This design was run with modified .lib files in place of the original ASAP7 PDK's. Gate delays, capacitances and power were changed (see the excerpt below), so these are not the results of the original ASAP7. The PDK's .lef, .gds and wire RC files are unchanged.

<file path="src/rtl/mmr_selector.sv">
// Decodes a bus address into an index within the memory-mapped register window.
// Index and hit are combinational; a registered copy adds a one-hot select.
module mmr_selector #(
  parameter int ADDR_W    = 12,
  parameter int SEL_W     = 7,
  parameter int BASE_ADDR = 1025,
  parameter int NUM_MMR   = 128
) (
  input  logic               clk,
  input  logic               reset,
  input  logic [ADDR_W-1:0]  addr,
  output logic [SEL_W-1:0]   sel,
  output logic               hit,
  output logic [SEL_W-1:0]   sel_q,
  output logic               hit_q,
  output logic [NUM_MMR-1:0] sel_oh_q
);

  localparam int unsigned    WIN_LO  = BASE_ADDR;
  localparam int unsigned    WIN_HI  = BASE_ADDR + NUM_MMR - 1;
  localparam logic [SEL_W-1:0] BASE_LO = SEL_W'(BASE_ADDR);

  logic [31:0]        addr_ext;
  logic [SEL_W-1:0]   offset;
  logic [NUM_MMR-1:0] oh_d;

  // Compare in 32 bits so the window bound can never wrap within ADDR_W.
  assign addr_ext = {{(32-ADDR_W){1'b0}}, addr};
  assign hit      = (addr_ext >= WIN_LO) && (addr_ext <= WIN_HI);

  // Modular subtraction on the low bits equals the truncated full difference.
  assign offset = addr[SEL_W-1:0] - BASE_LO;
  assign sel    = hit ? offset : '0;

  for (genvar g = 0; g < NUM_MMR; g++) begin : g_oh
    assign oh_d[g] = hit && (sel == SEL_W'(g));
  end

  always_ff @(posedge clk or posedge reset) begin
    if (reset) begin
      sel_q    <= '0;
      hit_q    <= 1'b0;
      sel_oh_q <= '0;
    end else begin
      sel_q    <= sel;
      hit_q    <= hit;
      sel_oh_q <= oh_d;
    end
  end

endmodule

</file>
<file path="config.mk">
export PLATFORM = asap7
export DESIGN_NAME = mmr_selector
export DESIGN_NICKNAME = d
export VERILOG_FILES = /design/src/rtl/mmr_selector.sv
export SDC_FILE = /design/constraint.sdc
export NUM_CORES = 1
export LEC_CHECK = 0
export BC_NLDM_LIB_FILES = /design/modified/asap7sc7p5t_AO_RVT_FF_nldm_211120.lib /design/modified/asap7sc7p5t_INVBUF_RVT_FF_nldm_220122.lib /design/modified/asap7sc7p5t_OA_RVT_FF_nldm_211120.lib /design/modified/asap7sc7p5t_SIMPLE_RVT_FF_nldm_211120.lib /design/modified/asap7sc7p5t_SEQ_RVT_FF_nldm_220123.lib
export BUFFER_PORTS_ARGS = -buffer_cell BUFx3_ASAP7_75t_R
export CAP_MARGIN = 20
export CELL_PAD_IN_SITES_DETAIL_PLACEMENT = 1
export CELL_PAD_IN_SITES_GLOBAL_PLACEMENT = 2
export CORE_MARGIN = 2.5
export CORE_UTILIZATION = 36
export CORNER = BC
export CTS_CLUSTER_DIAMETER = 5
export CTS_CLUSTER_SIZE = 24
export DETAILED_ROUTE_END_ITERATION = 8
export GPL_TIMING_DRIVEN = 0
export PLACE_DENSITY = 0.84
export SYNTH_ARGS = -nofsm -noshare
export SYNTH_HDL_FRONTEND = slang
export SYNTH_SLANG_ARGS = --single-unit
</file>
<file path="constraint.sdc">
# times in ps, capacitances in fF
create_clock -name clk -period 420 [get_ports clk]
set_input_delay 42 -clock clk [delete_from_list [all_inputs] [get_ports clk]]
set_output_delay 42 -clock clk [all_outputs]
set_load 1 [all_outputs]
</file>
<file path="asap7_excerpts/config.mk">
# Some lines of asap7/config.mk
# A value set with ?= is a default, which the design's own settings replace.
export DONT_USE_CELLS          = *x1p*_ASAP7* *xp*_ASAP7*
export DONT_USE_CELLS          += SDF* ICG*
export IO_PLACER_H             ?= M4
export IO_PLACER_V             ?= M5
export PLACE_DENSITY ?= 0.60
export MIN_ROUTING_LAYER       ?= M2
export MIN_CLK_ROUTING_LAYER   ?= M4
export MAX_ROUTING_LAYER       ?= M7
</file>
<file path="asap7_excerpts/tech.lef">
# Some lines of asap7/lef/asap7_tech_1x_201209.lef
LAYER M2
  TYPE ROUTING ;
  DIRECTION HORIZONTAL ;
  WIDTH 0.018 ;
  PITCH 0.045 0.036 ;
END M2
LAYER M3
  TYPE ROUTING ;
  DIRECTION VERTICAL ;
  PITCH 0.036 ;
  WIDTH 0.018 ;
END M3
LAYER M4
  TYPE ROUTING ;
  DIRECTION HORIZONTAL ;
  PITCH 0.048 ;
  WIDTH 0.024 ;
END M4
LAYER M5
  TYPE ROUTING ;
  DIRECTION VERTICAL ;
  PITCH 0.048 ;
  WIDTH 0.024 ;
END M5
LAYER M6
  TYPE ROUTING ;
  DIRECTION HORIZONTAL ;
  PITCH 0.064 ;
  WIDTH 0.032 ;
END M6
LAYER M7
  TYPE ROUTING ;
  DIRECTION VERTICAL ;
  PITCH 0.064 ;
  WIDTH 0.032 ;
  TYPE ROUTING ;
  DIRECTION VERTICAL ;
END M7
# Some lines of asap7/lef/asap7sc7p5t_28_R_1x_220121a.lef
SITE asap7sc7p5t
  CLASS CORE ;
  SIZE 0.054 BY 0.270 ;
END asap7sc7p5t
</file>
<file path="asap7_excerpts/setRC.tcl">
# Some lines of asap7/setRC.tcl
# kohm/um and fF/um, for estimates until the routed wires are extracted.
set_layer_rc -layer M2 -resistance 4.62311E-02 -capacitance 1.84542E-01
set_layer_rc -layer M3 -resistance 3.63251E-02 -capacitance 1.53955E-01
set_layer_rc -layer M4 -resistance 2.03083E-02 -capacitance 1.89434E-01
set_layer_rc -layer M5 -resistance 1.93005E-02 -capacitance 1.71593E-01
set_layer_rc -layer M6 -resistance 1.18619E-02 -capacitance 1.76146E-01
set_layer_rc -layer M7 -resistance 1.25311E-02 -capacitance 1.47030E-01
set_wire_rc -signal -resistance 3.23151E-02 -capacitance 1.73323E-01
set_wire_rc -clock -resistance 5.13971E-02 -capacitance 1.44549E-01
</file>
<file path="asap7_excerpts/modified/cells.lib">
/* modified .lib (not the original values) */
/* An excerpt, not the whole library; the values are the modified ones that the flow read. Cells:
   for some kinds of gate, the type with the most total area after synthesis of the first run. It
   also covers part of the worst setup path after layout of the first run. Delay tables are given
   for some arcs of that path, cut to the rows and columns near its slews and loads. Of an arc's
   conditions, only those that set its delay on the path are kept. Further tables are examples, with
   their first few index points only. Units and nominal conditions, the same in each file, are given
   once. Other cells, attributes and tables are omitted. */
/* /design/modified/asap7sc7p5t_AO_RVT_FF_nldm_211120.lib (modified) */
library (asap7sc7p5t_AO_RVT_FF_nldm_211120) {
  delay_model : table_lookup;
  capacitive_load_unit (1,ff);
  leakage_power_unit : "1pW";
  time_unit : "1ps";
  voltage_unit : "1V";
  nom_voltage : 0.77;
  lu_table_template (delay_template_7x7_x1) {
    variable_1 : input_net_transition;
    variable_2 : total_output_net_capacitance;
  }
  cell (AOI21x1_ASAP7_75t_R) {
    area : 0.11664;
    leakage_power () {
      value : 83.2164;
    }
    pin (Y) {
      direction : output;
      function : "(!A1 * !B) + (!A2 * !B)";
      max_capacitance : 23.04;
      timing () {
        related_pin : "A1";
        timing_sense : negative_unate;
        timing_type : combinational;
        cell_rise (delay_template_7x7_x1) {
          index_1 ("5, 10");
          index_2 ("0.36, 0.72");
          values ( \
            "5.37133, 6.30393", \
            "6.21752, 7.25429" \
          );
        }
      }
    }
    pin (A1) {
      direction : input;
      capacitance : 1.1654;
    }
    pin (A2) {
      direction : input;
      capacitance : 1.02438;
    }
    pin (B) {
      direction : input;
      capacitance : 1.16712;
    }
  }
}
/* /design/modified/asap7sc7p5t_INVBUF_RVT_FF_nldm_220122.lib (modified) */
library (asap7sc7p5t_INVBUF_RVT_FF_nldm_211120) {
  lu_table_template (delay_template_7x7_x1) {
    variable_1 : input_net_transition;
    variable_2 : total_output_net_capacitance;
  }
  power_lut_template (power_template_7x7_x1) {
    variable_1 : input_transition_time;
    variable_2 : total_output_net_capacitance;
  }
  cell (BUFx3_ASAP7_75t_R) {
    area : 0.08748;
    pin (Y) {
      direction : output;
      function : "A";
      max_capacitance : 92.16;
      timing () {
        related_pin : "A";
        timing_sense : positive_unate;
        timing_type : combinational;
        cell_fall (delay_template_7x7_x1) {
          index_1 ("10, 20");
          index_2 ("1.44, 2.88, 5.76, 11.52, 23.04");
          values ( \
            "18.0639, 20.175, 23.7246, 30.0121, 41.9199", \
            "22.1043, 24.2105, 27.7668, 34.071, 45.9692" \
          );
        }
      }
    }
    pin (A) {
      direction : input;
      capacitance : 0.735124;
    }
  }
  cell (BUFx6f_ASAP7_75t_R) {
    area : 0.1458;
    leakage_power () {
      value : 313.116;
    }
    pin (Y) {
      direction : output;
      function : "A";
      max_capacitance : 184.32;
    }
    pin (A) {
      direction : input;
      capacitance : 1.41315;
    }
  }
  cell (INVx1_ASAP7_75t_R) {
    area : 0.04374;
    leakage_power () {
      value : 28.3761;
    }
    pin (Y) {
      direction : output;
      function : "!A";
      max_capacitance : 46.08;
      timing () {
        related_pin : "A";
        timing_sense : negative_unate;
        timing_type : combinational;
        cell_rise (delay_template_7x7_x1) {
          index_1 ("5, 10");
          index_2 ("0.72, 1.44, 2.88");
          values ( \
            "5.92027, 8.17137, 12.5794", \
            "7.60503, 10.0883, 14.4764" \
          );
        }
      }
      internal_power () {
        related_pin : "A";
        rise_power (power_template_7x7_x1) {
          index_1 ("5, 10, 20");
          index_2 ("0.72, 1.44");
          values ( \
            "0.160797, 0.165606", \
            "0.15482, 0.157715", \
            "0.156908, 0.158039" \
          );
        }
      }
    }
    pin (A) {
      direction : input;
      capacitance : 0.96404;
    }
  }
}
/* /design/modified/asap7sc7p5t_OA_RVT_FF_nldm_211120.lib (modified) */
library (asap7sc7p5t_OA_RVT_FF_nldm_211120) {
  lu_table_template (delay_template_7x7_x1) {
    variable_1 : input_net_transition;
    variable_2 : total_output_net_capacitance;
  }
  cell (OA21x2_ASAP7_75t_R) {
    area : 0.10206;
    leakage_power () {
      value : 182.325;
    }
    pin (Y) {
      direction : output;
      function : "(A1 * B) + (A2 * B)";
      max_capacitance : 92.16;
      timing () {
        related_pin : "B";
        timing_sense : positive_unate;
        timing_type : combinational;
        when : "(A1 * !A2)";
        cell_fall (delay_template_7x7_x1) {
          index_1 ("10, 20");
          index_2 ("1.44, 2.88");
          values ( \
            "17.7927, 20.5196", \
            "21.7035, 24.4557" \
          );
        }
      }
    }
    pin (A1) {
      direction : input;
      capacitance : 0.766763;
    }
    pin (A2) {
      direction : input;
      capacitance : 0.804128;
    }
    pin (B) {
      direction : input;
      capacitance : 0.789038;
    }
  }
}
/* /design/modified/asap7sc7p5t_SIMPLE_RVT_FF_nldm_211120.lib (modified) */
library (asap7sc7p5t_SIMPLE_RVT_FF_nldm_250407) {
  lu_table_template (delay_template_7x7) {
    variable_1 : input_net_transition;
    variable_2 : total_output_net_capacitance;
  }
  power_lut_template (power_template_7x7) {
    variable_1 : input_transition_time;
    variable_2 : total_output_net_capacitance;
  }
  cell (AND2x4_ASAP7_75t_R) {
    area : 0.1458;
    pin (Y) {
      direction : output;
      function : "(A * B)";
      max_capacitance : 184.32;
      timing () {
        related_pin : "B";
        timing_sense : positive_unate;
        timing_type : combinational;
        cell_fall (delay_template_7x7) {
          index_1 ("10, 20, 40");
          index_2 ("2.88, 5.76");
          values ( \
            "19.1251, 21.9409", \
            "23.0953, 25.9108", \
            "29.0151, 31.9842" \
          );
        }
      }
    }
    pin (A) {
      direction : input;
      capacitance : 1.12829;
    }
    pin (B) {
      direction : input;
      capacitance : 1.0873;
    }
  }
  cell (AND3x1_ASAP7_75t_R) {
    area : 0.08748;
    cell_leakage_power : 70.2857;
    leakage_power () {
      value : 70.2857;
    }
    pin (Y) {
      direction : output;
      function : "(A * B * C)";
      max_capacitance : 46.08;
      internal_power () {
        related_pin : "C";
        rise_power (power_template_7x7) {
          index_1 ("5, 10, 20");
          index_2 ("0.72, 1.44, 2.88");
          values ( \
            "0.34764, 0.357081, 0.368473", \
            "0.337389, 0.346728, 0.358156", \
            "0.327878, 0.333988, 0.344168" \
          );
        }
      }
    }
    pin (A) {
      direction : input;
      capacitance : 0.653322;
    }
    pin (B) {
      direction : input;
      capacitance : 0.612447;
    }
    pin (C) {
      direction : input;
      capacitance : 0.645417;
    }
  }
  cell (NAND2x1_ASAP7_75t_R) {
    area : 0.08748;
    cell_leakage_power : 76.6739;
    leakage_power () {
      value : 76.6739;
    }
    pin (Y) {
      direction : output;
      function : "(!A) + (!B)";
      max_capacitance : 46.08;
      timing () {
        related_pin : "A";
        timing_sense : negative_unate;
        timing_type : combinational;
        cell_rise (delay_template_7x7) {
          index_1 ("5, 10, 20");
          index_2 ("0.72, 1.44, 2.88");
          values ( \
            "9.69368, 12.1965, 17.0616", \
            "11.7425, 14.2603, 19.1585", \
            "15.3679, 18.3636, 23.455" \
          );
        }
      }
    }
    pin (A) {
      direction : input;
      capacitance : 1.07898;
    }
    pin (B) {
      direction : input;
      capacitance : 1.08055;
    }
  }
  cell (NOR2x1_ASAP7_75t_R) {
    area : 0.08748;
    cell_leakage_power : 62.3871;
    leakage_power () {
      value : 62.3871;
    }
    pin (Y) {
      direction : output;
      function : "(!A * !B)";
      max_capacitance : 46.08;
      timing () {
        related_pin : "A";
        timing_sense : negative_unate;
        timing_type : combinational;
        cell_rise (delay_template_7x7) {
          index_1 ("5, 10");
          index_2 ("0.72, 1.44");
          values ( \
            "8.23732, 10.5307", \
            "9.71692, 12.0835" \
          );
        }
      }
    }
    pin (A) {
      direction : input;
      capacitance : 1.19838;
    }
    pin (B) {
      direction : input;
      capacitance : 1.21461;
    }
  }
  cell (OR4x2_ASAP7_75t_R) {
    area : 0.11664;
    pin (Y) {
      direction : output;
      function : "(A) + (B) + (C) + (D)";
      max_capacitance : 92.16;
      timing () {
        related_pin : "C";
        timing_sense : positive_unate;
        timing_type : combinational;
        cell_fall (delay_template_7x7) {
          index_1 ("10, 20, 40");
          index_2 ("2.88, 5.76");
          values ( \
            "56.5098, 64.9018", \
            "59.2747, 67.6667", \
            "64.6885, 73.0941" \
          );
        }
      }
    }
    pin (A) {
      direction : input;
      capacitance : 0.893456;
    }
    pin (B) {
      direction : input;
      capacitance : 0.834999;
    }
    pin (C) {
      direction : input;
      capacitance : 0.831889;
    }
    pin (D) {
      direction : input;
      capacitance : 0.856412;
    }
  }
  cell (OR5x1_ASAP7_75t_R) {
    area : 0.11664;
    cell_leakage_power : 44.7713;
    leakage_power () {
      value : 44.7713;
    }
    pin (Y) {
      direction : output;
      function : "(A) + (B) + (C) + (D) + (E)";
      max_capacitance : 46.08;
    }
    pin (A) {
      direction : input;
      capacitance : 0.771582;
    }
    pin (B) {
      direction : input;
      capacitance : 0.71057;
    }
    pin (C) {
      direction : input;
      capacitance : 0.707845;
    }
    pin (D) {
      direction : input;
      capacitance : 0.708397;
    }
    pin (E) {
      direction : input;
      capacitance : 0.763843;
    }
  }
  cell (TIEHIx1_ASAP7_75t_R) {
    area : 0.04374;
    cell_leakage_power : 0.812955;
    leakage_power () {
      value : 0.812955;
    }
    pin (H) {
      direction : output;
      function : "1";
    }
  }
  cell (XNOR2x2_ASAP7_75t_R) {
    area : 0.16038;
    cell_leakage_power : 228.46;
    leakage_power () {
      value : 228.46;
    }
    pin (Y) {
      direction : output;
      function : "(A * B) + (!A * !B)";
      max_capacitance : 92.16;
      timing () {
        related_pin : "A";
        timing_sense : non_unate;
        timing_type : combinational;
        cell_rise (delay_template_7x7) {
          index_1 ("5, 10, 20");
          index_2 ("1.44, 2.88");
          values ( \
            "27.3706, 30.3636", \
            "28.8957, 31.8958", \
            "31.565, 34.5613" \
          );
        }
      }
    }
    pin (A) {
      direction : input;
      capacitance : 1.33116;
    }
    pin (B) {
      direction : input;
      capacitance : 1.24764;
    }
  }
}
/* /design/modified/asap7sc7p5t_SEQ_RVT_FF_nldm_220123.lib (modified) */
library (asap7sc7p5t_SEQ_RVT_FF_nldm_220123) {
  lu_table_template (delay_template_7x7) {
    variable_1 : input_net_transition;
    variable_2 : total_output_net_capacitance;
  }
  power_lut_template (passive_power_template_7x1) {
    variable_1 : input_transition_time;
  }
  cell (DFFASRHQNx1_ASAP7_75t_R) {
    area : 0.37908;
    leakage_power () {
      value : 215.458;
    }
    pin (QN) {
      direction : output;
      function : "IQN";
      max_capacitance : 46.08;
      timing () {
        related_pin : "CLK";
        timing_sense : non_unate;
        timing_type : rising_edge;
        cell_rise (delay_template_7x7) {
          index_1 ("5, 10");
          index_2 ("0.72, 1.44");
          values ( \
            "62.8046, 68.8089", \
            "65.3803, 71.4017" \
          );
        }
      }
    }
    pin (CLK) {
      direction : input;
      capacitance : 0.523278;
      internal_power () {
        when : "(!D * !RESETN * !SETN * !QN)";
        rise_power (passive_power_template_7x1) {
          index_1 ("5, 10, 20");
          values ( \
            "0.22077, 0.217576, 0.214482" \
          );
        }
      }
    }
    pin (D) {
      direction : input;
      capacitance : 0.648366;
    }
    pin (RESETN) {
      direction : input;
      capacitance : 0.835025;
    }
    pin (SETN) {
      direction : input;
      capacitance : 1.21104;
    }
    ff (IQN,IQNN) {
      clear : "!SETN";
      clocked_on : "CLK";
      next_state : "!D";
      preset : "!RESETN";
    }
  }
}
</file>
(results with the modified .lib)
Cells and area after synthesis of the first run, for the excerpt's cell types

Cells by type:

| cell             | count | area of all instances (um^2) |
|---|---|---|
| DFFASRHQNx1      | 136   | 51.555 |
| AND3x1           | 71    | 6.211 |
| INVx1            | 142   | 6.211 |
| NOR2x1           | 43    | 3.762 |
| NAND2x1          | 12    | 1.050 |
| BUFx6f           | 6     | 0.875 |
| BUFx3            | 8     | 0.700 |
| XNOR2x2          | 4     | 0.642 |
| OR5x1            | 5     | 0.583 |
| AOI21x1          | 3     | 0.350 |
| OA21x2           | 3     | 0.306 |
| AND2x4           | 1     | 0.146 |
| OR4x2            | 1     | 0.117 |
| TIEHIx1          | 1     | 0.044 |
| other types (14) | 75    | 7.494 |
| total            | 511   | 80.044 |

Slew, load and delay along the final worst setup path of the first run

With extracted wires. A load is pins plus wire; the timer also models wire resistance, so a delay can differ from the table's value at that load.

Path kind: input port to output port
Input arrival: 42.0 ps

Arcs:

| cell   | timing arc | edges      | input wire delay (ps) | slew at the input (ps) | fanout | output load (fF) | cell delay (ps) | output arrival (ps) |
|---|---|---|---|---|---|---|---|---|
| BUFx2  | A->Y       | fall->fall | 0.1                   | 0.2                    | 1      | 1.67             | 15.9            | 58.0 |
| BUFx6f | A->Y       | fall->fall | 0.2                   | 9.9                    | 8      | 9.15             | 20.5            | 78.7 |
| OR5x1  | C->Y       | fall->fall | 2.3                   | 17.8                   | 1      | 0.92             | 52.7            | 133.7 |
| BUFx3  | A->Y       | fall->fall | 0.1                   | 19.6                   | 7      | 8.19             | 29.6            | 163.4 |
| OR4x2  | C->Y       | fall->fall | 1.4                   | 24.0                   | 4      | 4.85             | 65.5            | 230.3 |
| AND2x2 | B->Y       | fall->fall | 0.6                   | 36.1                   | 6      | 4.84             | 34.9            | 265.8 |
| AND2x4 | B->Y       | fall->fall | 0.5                   | 21.2                   | 4      | 4.10             | 24.5            | 290.8 |
| BUFx6f | A->Y       | fall->fall | 0.3                   | 12.2                   | 11     | 9.12             | 22.0            | 313.2 |
| OA21x2 | B->Y       | fall->fall | 0.6                   | 16.0                   | 2      | 1.75             | 20.7            | 334.5 |
| BUFx3  | A->Y       | fall->fall | 0.2                   | 12.3                   | 1      | 1.57             | 19.1            | 353.8 |

Arrival time: 354.0 ps
Required time: 378.0 ps
Path slack: 24.0 ps

(results with the modified .lib)
==> results of run 1 <==
==> cell type report <==
class	instances	area, um2	share of cell area (%)
Buffer	27	2.90	2.62
Clock buffer	27	6.44	5.82
Clock inverter	5	0.394	0.355
Inverter	142	6.24	5.63
Multi-Input combinational cell	205	19.3	17.4
Sequential cell	136	51.6	46.5
Tap cell	108	3.15	2.84
Tie cell	136	5.95	5.37
Timing Repair Buffer	166	14.9	13.4
==> per-layer routing <==
metal  global-route usage [%]  part of all wire (%)  vias to the layer above
M2                       12.0                    33                     3012
M5                       2.26                   5.4                        0
M6                          0                     0                        0
M7                          0                     0                        -
M1                          -                     -                     2033
M3                       14.0                    51                      341
M4                       3.59                    11                      117
==> cells in the final DEF, fill, tap and decap left out, types with 6 or more instances in the layout <==
| cell | Yosys | routed |
|---|---|---|
| BUFx3 | 8 | 163 |
| INVx1 | 142 | 141 |
| DFFASRHQNx1 | 136 | 136 |
| TIEHIx1 | 1 | 136 |
| AND3x1 | 71 | 71 |
| NOR2x1 | 43 | 43 |
| BUFx2 | 11 | 21 |
| AND3x2 | 20 | 20 |
| BUFx10 | 0 | 16 |
| AND2x2 | 15 | 15 |
| NAND2x1 | 12 | 12 |
| AND4x1 | 11 | 11 |
| BUFx6f | 6 | 6 |
==> through the flow <==
step	area [um2]	util [%]	power, W	std cells	setup WS [ps]
after CTS	111	51.2	0.000967	951	26.4
after global placement	103	47.4	0.000261	909	17.0
after floorplan	85.9	-	0.000241	646	84.5
after global routing	111	51.2	0.000987	952	17.2
after detailed placement	103	47.7	0.000265	911	46.7
final	111	51.2	0.000964	952	24.0
==> cells by family after synthesis <==
logic type | share of synthesized area (%)
simple gates | 21.8
flops | 64.4
compound gates | 1.33
buf+inv | 11.4
other cells | 0.0546
xor+xnor | 1.00
==> registers in the layout, indices dropped and copies added, names as in the netlist <==
register and flops:
hit_q 1, sel_q 7, sel_oh_q 128
==> worst max-delay path, cell delays in order <==
cell	delay (ps)
BUFx2	16
BUFx6f	21
OR5x1	53
BUFx3	30
OR4x2	66
AND2x2	35
AND2x4	24
BUFx6f	22
OA21x2	21
BUFx3	19
==> worst max path at each step <==
stage | startpoint | to | slack, ps
global placement | reset | sel_q[0] | 17
global route | addr[2] | sel[3] | 17
floorplan | addr[2] | sel[1] | 85
CTS | addr[2] | sel[1] | 26
finish | addr[2] | sel[1] | 24
detailed placement | addr[2] | sel[1] | 47
==> report_power, final <==
group	switching (W)	internal (W)
registers	0.000000956	0.000177
logic	0.0000589	0.0000257
clock network	0.000217	0.000484
==> run summary, run 1 <==
Setup crit start kind: primary input
Mapped Area: 80.0 um2
Die Span Y: 19.9 um
Setup CP Type: primary input to output port
actual slew at the worst max-slew pin: 89.4 ps
port bufs: 155
worst min path class: primary input to flop
CTS H-tree lvls: 4
Overflow after GRT: 0
aggregate global-route resource usage: 6.53%
synth top area cells: DFFASRHQNx1 (64%), AND3x1 (7.8%), INVx1 (7.8%)
io pins: 158
Seq cells post-synth: 136
total number of vias: 5503
Setup-failing EPs final: 0
area leader, netlist: DFFASRHQNx1
Yosys top cell area share: 64.4%
M3 WL: 1090 um
DRT antenna net count: 0
CP max FO: 11
top_reg_cell synth: DFFASRHQNx1
Clock Pin Slew Worst Setup and Hold Paths: 16 ps
synth cell count leaders: INVx1 (142), DFFASRHQNx1 (136), AND3x1 (71)
Hold Vio Cnt, Final: 0
part of the cycle the worst path needs: 94.3%
DRC Markers: 0
Yosys warnings: 1
DPL Wire Length: 1680 um
Req. time, crit path: 378 ps
CTS Sinks: 136
post-CTS setup buffers: 0
die width: 19.9 um
Die ar.: 396 um2
CTS Hold Bufs: 8
share of cells above drive strength 1: 32.5%
Post-Route Setup TNS: 0 ps
CTS tree: done
Nets: 845
synthesized area per cell: 0.157 um2
Core Area: 217 um2
crit path DAT: 354 ps
Hold EP: sel_oh_q[127]
placement row count: 54
first-pass GRT wire length: 3150 um
routed length on M4: 235 um
post-synthesis instance total: 511
# fillers: 1464
hold path cells: 3
Total Wirelength: 2130 um
headroom to the max-slew limit: 72.1%
Starting Density: 37.0%
Crit. End Element: output port
Yosys cell types: 28
Root Driver: BUFx4
initial drt markers: 119
GP Congestion: 0.538
hold_sp: addr[5]
Max-cap violations: 0
post-synthesis sequential area ratio: 64.4%
Antenna Cells: 0
maximum VDD drop: 3.68 mV
CTS Buf Count: 17
minimum clock period: 396 ps
post-cts sizing count: 0
WL/cell: 2.24 um
status: completed
largest net degree at the start of global routing: 50
M2 WL: 693 um
PwrDens: 8690 mW/mm2
ys async rst share: 100%
area delta synth->final: 38.5%
WHS: 4.68 ps
Final Slew Violations: 0
vias in the first global route: 5455
drt first pass iters: 4
Bufs on Longest Clock Path: 2
Lkg Pwr: 62.3 nW
unrepaired setup endpoints after global routing: false
DR vias/cell: 5.78
FMAX: 2.53 GHz
most common cell in the netlist: INVx1
Note: power is estimated with default switching activity, not from simulation.
==> inputs of run 2 (changes only) <==
==> constraint.sdc (replaced) <==
# times in ps, capacitances in fF
create_clock -name clk -period 430 [get_ports clk]
set_input_delay 86 -clock clk [delete_from_list [all_inputs] [get_ports clk]]
set_output_delay 86 -clock clk [all_outputs]
set_load 1 [all_outputs]
(results with the modified .lib)
==> run 2 against run 1 <==
Clock power is 2% lower. First-iteration DRC count unchanged. Final area hardly changed. Total power shrank 2.5%. Count of clock-buffer cells in the layout did not move. Via count up 0.42%.
==> run summary, run 2 (synthesis results as in run 1) <==
Most Crowded Layer GR: M3
port bufs: 155 (unchanged)
unrepaired setup endpoints after global routing: false
Final WS setup: 8.24 ps (-15.8 ps)
DR vias/cell: 5.83 (+0.84%)
part of the cycle the worst path needs: 98.1%
Antenna Cells: 0 (unchanged)
first-pass GRT wire length: 3140 um (-0.25%)
share of cells above drive strength 1: 32.3% (-0.20 points)
Setup-failing EPs final: 0 (unchanged)
CP cell instances: BUFx3 > OR5x1 > OR4x2 > AND2x4 > AND2x4 > BUFx6f > OA21x2 > BUFx3
slowest library cell on the worst path: OR5x1
WHS: 2.41 ps (-2.27 ps)
CTS tree: done
maximum VDD drop: 3.59 mV (-2.5%)
Setup crit start kind: primary input
CTS H-tree lvls: 4 (unchanged)
CTS Sinks: 136 (unchanged)
Bufs on Longest Clock Path: 2 (unchanged)
M4 usage in global routing: 3.65% (+0.059 points)
actual slew at the worst max-slew pin: 128 ps (+39.0 ps)
drt first pass iters: 4 (unchanged)
Setup CP Type: primary input to output port
critical path depth: 8 (-2)
most frequent cells in the layout: BUFx3 (167), INVx1 (141), DFFASRHQNx1 (136), TIEHIx1 (136), AND3x1 (71)
area delta synth->final: 38.3% (about the same)
Die ar.: 396 um2 (unchanged)
CTS Hold Bufs: 0 (-8)
initial drt markers: 119 (unchanged)
Root Driver: BUFx4
total power: 0.000940 W (-2.5%)
io pins: 158 (unchanged)
die width: 19.9 um (unchanged)
crit path DAT: 336 ps (-18 ps)
headroom to the max-slew limit: 59.9% (-12 points)
number of flip-flops under the largest register name: 128 (unchanged)
Req. time, crit path: 344 ps (-34 ps)
FMAX: 2.37 GHz
PwrDens: 8490 mW/mm2 (-2.4%)
Crit path largest cell delay: 62 ps (-3 ps)
grt M2 use: 12.0% (-0.036 points)
Crit. End Element: output port
Die Span Y: 19.9 um (unchanged)
most common cell after layout, fill and taps aside: BUFx3
Nets: 841 (-0.47%)
WL/cell: 2.25 um (+0.42%)
Clock Pin Slew Worst Setup and Hold Paths: 15 ps (about the same)
Max-cap violations: 0 (unchanged)
largest net degree at the start of global routing: 50 (unchanged)
worst min path class: primary input to asynchronous set/reset pin
Place WS: -31.3 ps (-78.0 ps)
total number of vias: 5526 (+0.42%)
Final Slew Violations: 0 (unchanged)
GP Congestion: 0.538 (unchanged)
Hold Vio Cnt, Final: 0 (unchanged)
Top delay family on crit path: simple AND/OR/NAND/NOR gates
CTS Buf Count: 17 (unchanged)
status: completed
CP max FO: 11 (unchanged)
M3 usage: 13.9% (-0.053 points)
Lkg Pwr: 62.8 nW (+0.84%)
vias in the first global route: 5442 (-0.24%)
DPL Wire Length: 1680 um (unchanged)
DRT antenna net count: 0 (unchanged)
aggregate global-route resource usage: 6.52% (-0.010 points)
Total Wirelength: 2130 um (unchanged)
crit path from: addr[4]
Starting Density: 37.0% (unchanged)
DRC Markers: 0 (unchanged)
placement row count: 54 (unchanged)
# fillers: 1461 (-0.20%)
Core Area: 217 um2 (unchanged)
minimum clock period: 422 ps
top flop regs: sel_oh_q (128), sel_q (7), hit_q (1)
Overflow after GRT: 0 (unchanged)
Top reg by flops: sel_oh_q
critical path buffer and inverter count: 3 (-2)
## run 2: cell types whose count changed in the layout (fill, tap and decap cells not counted)
cell,before,now
AND2x2,15,14
AO21x2,0,1
AO21x1,2,1
AND2x4,1,2
BUFx2,21,12
BUFx6f,6,7
BUFx3,163,167
## run 2: final timing paths
kind | end
max | sel[1]
min | sel_oh_q[105]
max in group asynchronous | sel_oh_q[2]
min in group clk | sel_oh_q[127]
## run 2: cell type report
class | instances | area (um2) | share of cell area (%)
Inverter | 142 | 6.24 | 5.64
Buffer | 26 | 2.87 | 2.59
Clock inverter | 5 | 0.394 | 0.355
Tap cell | 108 | 3.15 | 2.84
Tie cell | 136 | 5.95 | 5.37
Sequential cell | 136 | 51.6 | 46.6
Clock buffer | 27 | 6.44 | 5.82
Timing Repair Buffer | 163 | 14.7 | 13.3
Multi-Input combinational cell | 205 | 19.4 | 17.5
## run 2: through the flow
stage               cells  cell area [um2]  util [%]  setup TNS, ps
finish                948              111      51.1              0
global route          948              111      51.1              0
CTS                   947              111      51.1              0
detailed placement    911              103      47.7          -90.9
global placement      909              103      47.4          -1117
floorplan             646             85.9         -              0
## run 2: timing repair
item / in CTS / in global routing
setup endpoints to repair: 4 / 3
gates resized for setup: 1 / 2
setup buffers: 4 / 2
pin swaps: 2 / 2
## run 2: metal layers
metal / wire [um] / share of wire (%)
M2: 693 / 33
M3: 1080 / 51
M4: 240 / 11
M5: 117 / 5.5
M6: 0 / 0
M7: 0 / 0
## run 2: where the power goes
part | switching [W] | total (W) | leakage (nW) | internal, W
Combinational | 0.0000573 | 0.0000820 | 39.7 | 0.0000246
Sequential | 0.000000934 | 0.000173 | 15.3 | 0.000172
Clock | 0.000211 | 0.000684 | 7.82 | 0.000473
Total | 0.000270 | 0.000940 | 62.8 | 0.000670
==> inputs of run 3 (changes only) <==
- ABC_AREA: unset -> 1
- CORE_UTILIZATION: 36 -> 37
(results with the modified .lib)
==> run 3 against run 2 <==
Combinational power increased by 9.1%. Setup slack improved by 7.5 ps. Clock power decreased by 8.5%. Sequential power barely moved. Critical path depth grew 2. Count of clock-buffer cells in the layout fell by 5. Sequential cell count unchanged. Final area is 2.5% higher. Sequential share of layout area shrank 1.1 points. Final cell count is 0.63% lower. Critical path type unchanged. Largest power group unchanged.
==> run summary, run 3 <==
status: completed
initial drt markers: 62 (-48%)
Lkg Pwr: 60.7 nW (-3.4%)
Setup crit start kind: primary input
non-filler cells, final: 942 (-0.63%)
crit path DAT: 328 ps (-7 ps)
Die Span Y: 20.1 um (+0.74%)
DR vias/cell: 5.11 (-12%)
Place WS: 12.8 ps (+44.1 ps)
placed cells: 909 (-0.22%)
first-pass GRT wire length: 2910 um (-7.3%)
Crit. End Element: output port
CP max FO: 9 (-2)
Total Wirelength: 1950 um (-8.7%)
part of the cycle the worst path needs: 96.3% (-1.7 points)
Bufs on Longest Clock Path: 2 (unchanged)
synth top area cells: DFFASRHQNx1 (61%), NOR2x1 (11%), INVx1 (8.1%)
Nets: 833 (-0.95%)
Sequential Area: 51.6 um2 (unchanged)
clock share of power: 70.3% (-2.5 points)
Setup CP Type: primary input to output port
Hold Vio Cnt, Final: 0 (unchanged)
Yosys top cell area share: 61.4% (-3.0 points)
Top reg by flops: sel_oh_q
CTS Sinks: 136 (unchanged)
CTS Buf Count: 17 (unchanged)
DRT antenna net count: 0 (unchanged)
area leader, netlist: DFFASRHQNx1
post-synthesis sequential area ratio: 61.4% (-3.0 points)
Int Pwr: 0.000600 W (-10%)
synth cell count leaders: INVx1 (155), DFFASRHQNx1 (136), NOR2x1 (109)
unrepaired setup endpoints after global routing: false
Setup-failing EPs final: 0 (unchanged)
Sequential Power Share: 19.6% (+1.1 points)
Yosys warnings: 1 (unchanged)
vias in the first global route: 4836 (-11%)
most common cell after layout, fill and taps aside: BUFx3
Crit path largest cell delay: 44 ps (-18 ps)
area delta synth->final: 35.2%
Final Slew Violations: 0 (unchanged)
DPL Wire Length: 1590 um (-5.1%)
final core utilization: 50.9% (-0.25 points)
top_reg_cell synth: DFFASRHQNx1
post-synthesis instance total: 507 (-0.78%)
Design Area, Final: 113 um2 (+2.5%)
Die ar.: 402 um2 (+1.5%)
port bufs: 155 (unchanged)
actual slew at the worst max-slew pin: 93.2 ps (-35.2 ps)
slowest library cell on the worst path: NAND2x2
Root Driver: BUFx4
aggregate global-route resource usage: 5.97% (-0.56 points)
minimum clock period: 414 ps (-7.49 ps)
io pins: 158 (unchanged)
switching portion of total power: 32.6% (+3.9 points)
WL/cell: 2.06 um (-8.1%)
Max-cap violations: 0 (unchanged)
die width: 20.1 um (+0.74%)
placement row count: 55 (+1.9%)
Antenna Cells: 0 (unchanged)
Core Area: 223 um2 (+3.0%)
CTS H-tree lvls: 4 (unchanged)
drt first pass iters: 4 (unchanged)
Clock Pin Slew Worst Setup and Hold Paths: 17 ps (+2 ps)
number of flip-flops under the largest register name: 128 (unchanged)
share of cells above drive strength 1: 32.9% (+0.67 points)
CTS tree: done
total number of vias: 4816 (-13%)
post-place instance area: 107 um2 (+3.8%)
headroom to the max-slew limit: 70.9% (+11 points)
most common cell in the netlist: INVx1
Overflow after GRT: 0 (unchanged)
CP cell instances: BUFx6f > NOR2x2 > NAND2x2 > NOR2x2 > NAND2x2 > AO21x1 > BUFx6f > INVx3 > OA21x2 > BUFx3
combinational power share: 10.1% (+1.4 points)
worst min path class: primary input to flop
GP Congestion: 0.521 (-3.3%)
DRC Markers: 0 (unchanged)
top flop regs: sel_oh_q (128), sel_q (7), hit_q (1)
Yosys cell types: 24 (-14%)
ys async rst share: 100% (unchanged)
Mapped Area: 83.9 um2 (+4.8%)
Req. time, crit path: 344 ps (about the same)
WHS: 5.89 ps (+3.48 ps)
Seq cells post-synth: 136 (unchanged)
FMAX: 2.41 GHz (+1.8%)
Final WS setup: 15.7 ps (+7.49 ps)
# fillers: 1510 (+3.4%)
Starting Density: 37.6% (+0.67 points)
maximum VDD drop: 4.64 mV (+29%)
largest net degree at the start of global routing: 55 (+10%)
synthesized area per cell: 0.165 um2 (+5.7%)
sw power: 0.000290 W (+7.4%)
area of the multi-input gates: 23.0 um2 (+19%)
most frequent cells in the layout: BUFx3 (156), INVx1 (154), DFFASRHQNx1 (136), TIEHIx1 (136), NOR2x1 (109)
PwrDens: 7840 mW/mm2 (-7.6%)
-- run 3: changes by cell type in the layout (fill, tap and decap cells not counted), sizes merged, moves of 5 or more --
cell    change
NAND3       +6
OR5         -5
AND4       -11
BUF        -23
AND3       -91
AOI211      +6
INV        +21
NAND2      +14
OR4         -5
AND2       -11
NOR2       +97
-- run 3: path summary, 6_finish.rpt --
kind / startpoint / to / cells past startpoint
max: addr[0] / sel[1] / 10
min: addr[0] / sel_q[0] / 2
max in group asynchronous: reset / sel_oh_q[21] / 4
min in group asynchronous: reset / sel_oh_q[56] / 3
-- run 3: final cells by class --
class / instances / share of cell area, %
tap: 110 / 2.83
sequential: 136 / 45.4
multi-input combinational: 199 / 20.3
buffer: 13 / 2.00
tie: 136 / 5.24
clock inverter: 10 / 0.694
timing repair buffer: 158 / 12.6
clock buffer: 22 / 4.72
inverter: 158 / 6.21
-- run 3: critical path, delay by kind of cell --
family	cells	cell delay, ps
AND/OR/NAND/NOR	4	125
buffers and inverters	4	73
AO/OA/AOI/OAI	2	39
-- run 3: kinds of logic after synthesis --
group           count (synthesis)  share of synthesized area, %
other cells                     1                        0.0521
flops                         136                          61.4
simple gates                  180                          24.2
buf+inv                       171                          11.1
xor+xnor                        2                         0.382
compound gates                 17                          2.87
-- run 3: metal layers --
layer  vias to the layer above  share of wire, %  track usage (%)  wire length [um]
M7                           -                 0                0                 0
M6                           0                 0                0                 0
M5                           0               5.3             2.20               104
M4                         104                11             3.68               211
M3                         246                52             12.9              1010
M2                        2591                32             10.3               623
M1                        1875                 -                -                 -
-- run 3: through the flow --
step	setup TNS (ps)	power (W)
CTS	0	0.000897
global route	0	0.000917
floorplan	0	0.000248
detailed placement	0	0.000269
finish	0	0.000890
global placement	-637	0.000266
-- run 3: what timing repair did --
| action | in CTS | in global routing |
|---|---|---|
| setup buffers | 0 | 0 |
| hold buffers | 0 | 1 |
| gates resized for setup | 0 | 0 |
| hold endpoints to repair | 0 | 8 |
-- run 3: power by group through the flow --
stage	Combinational [W]	Sequential (W)	Clock (W)
2_1_floorplan	0.0000684	0.000179	0
3_3_place_gp	0.0000861	0.000180	0
3_5_place_dp	0.0000899	0.000179	0
4_1_cts	0.0000900	0.000174	0.000633
5_1_grt	0.0000949	0.000174	0.000648
6_report	0.0000895	0.000174	0.000626
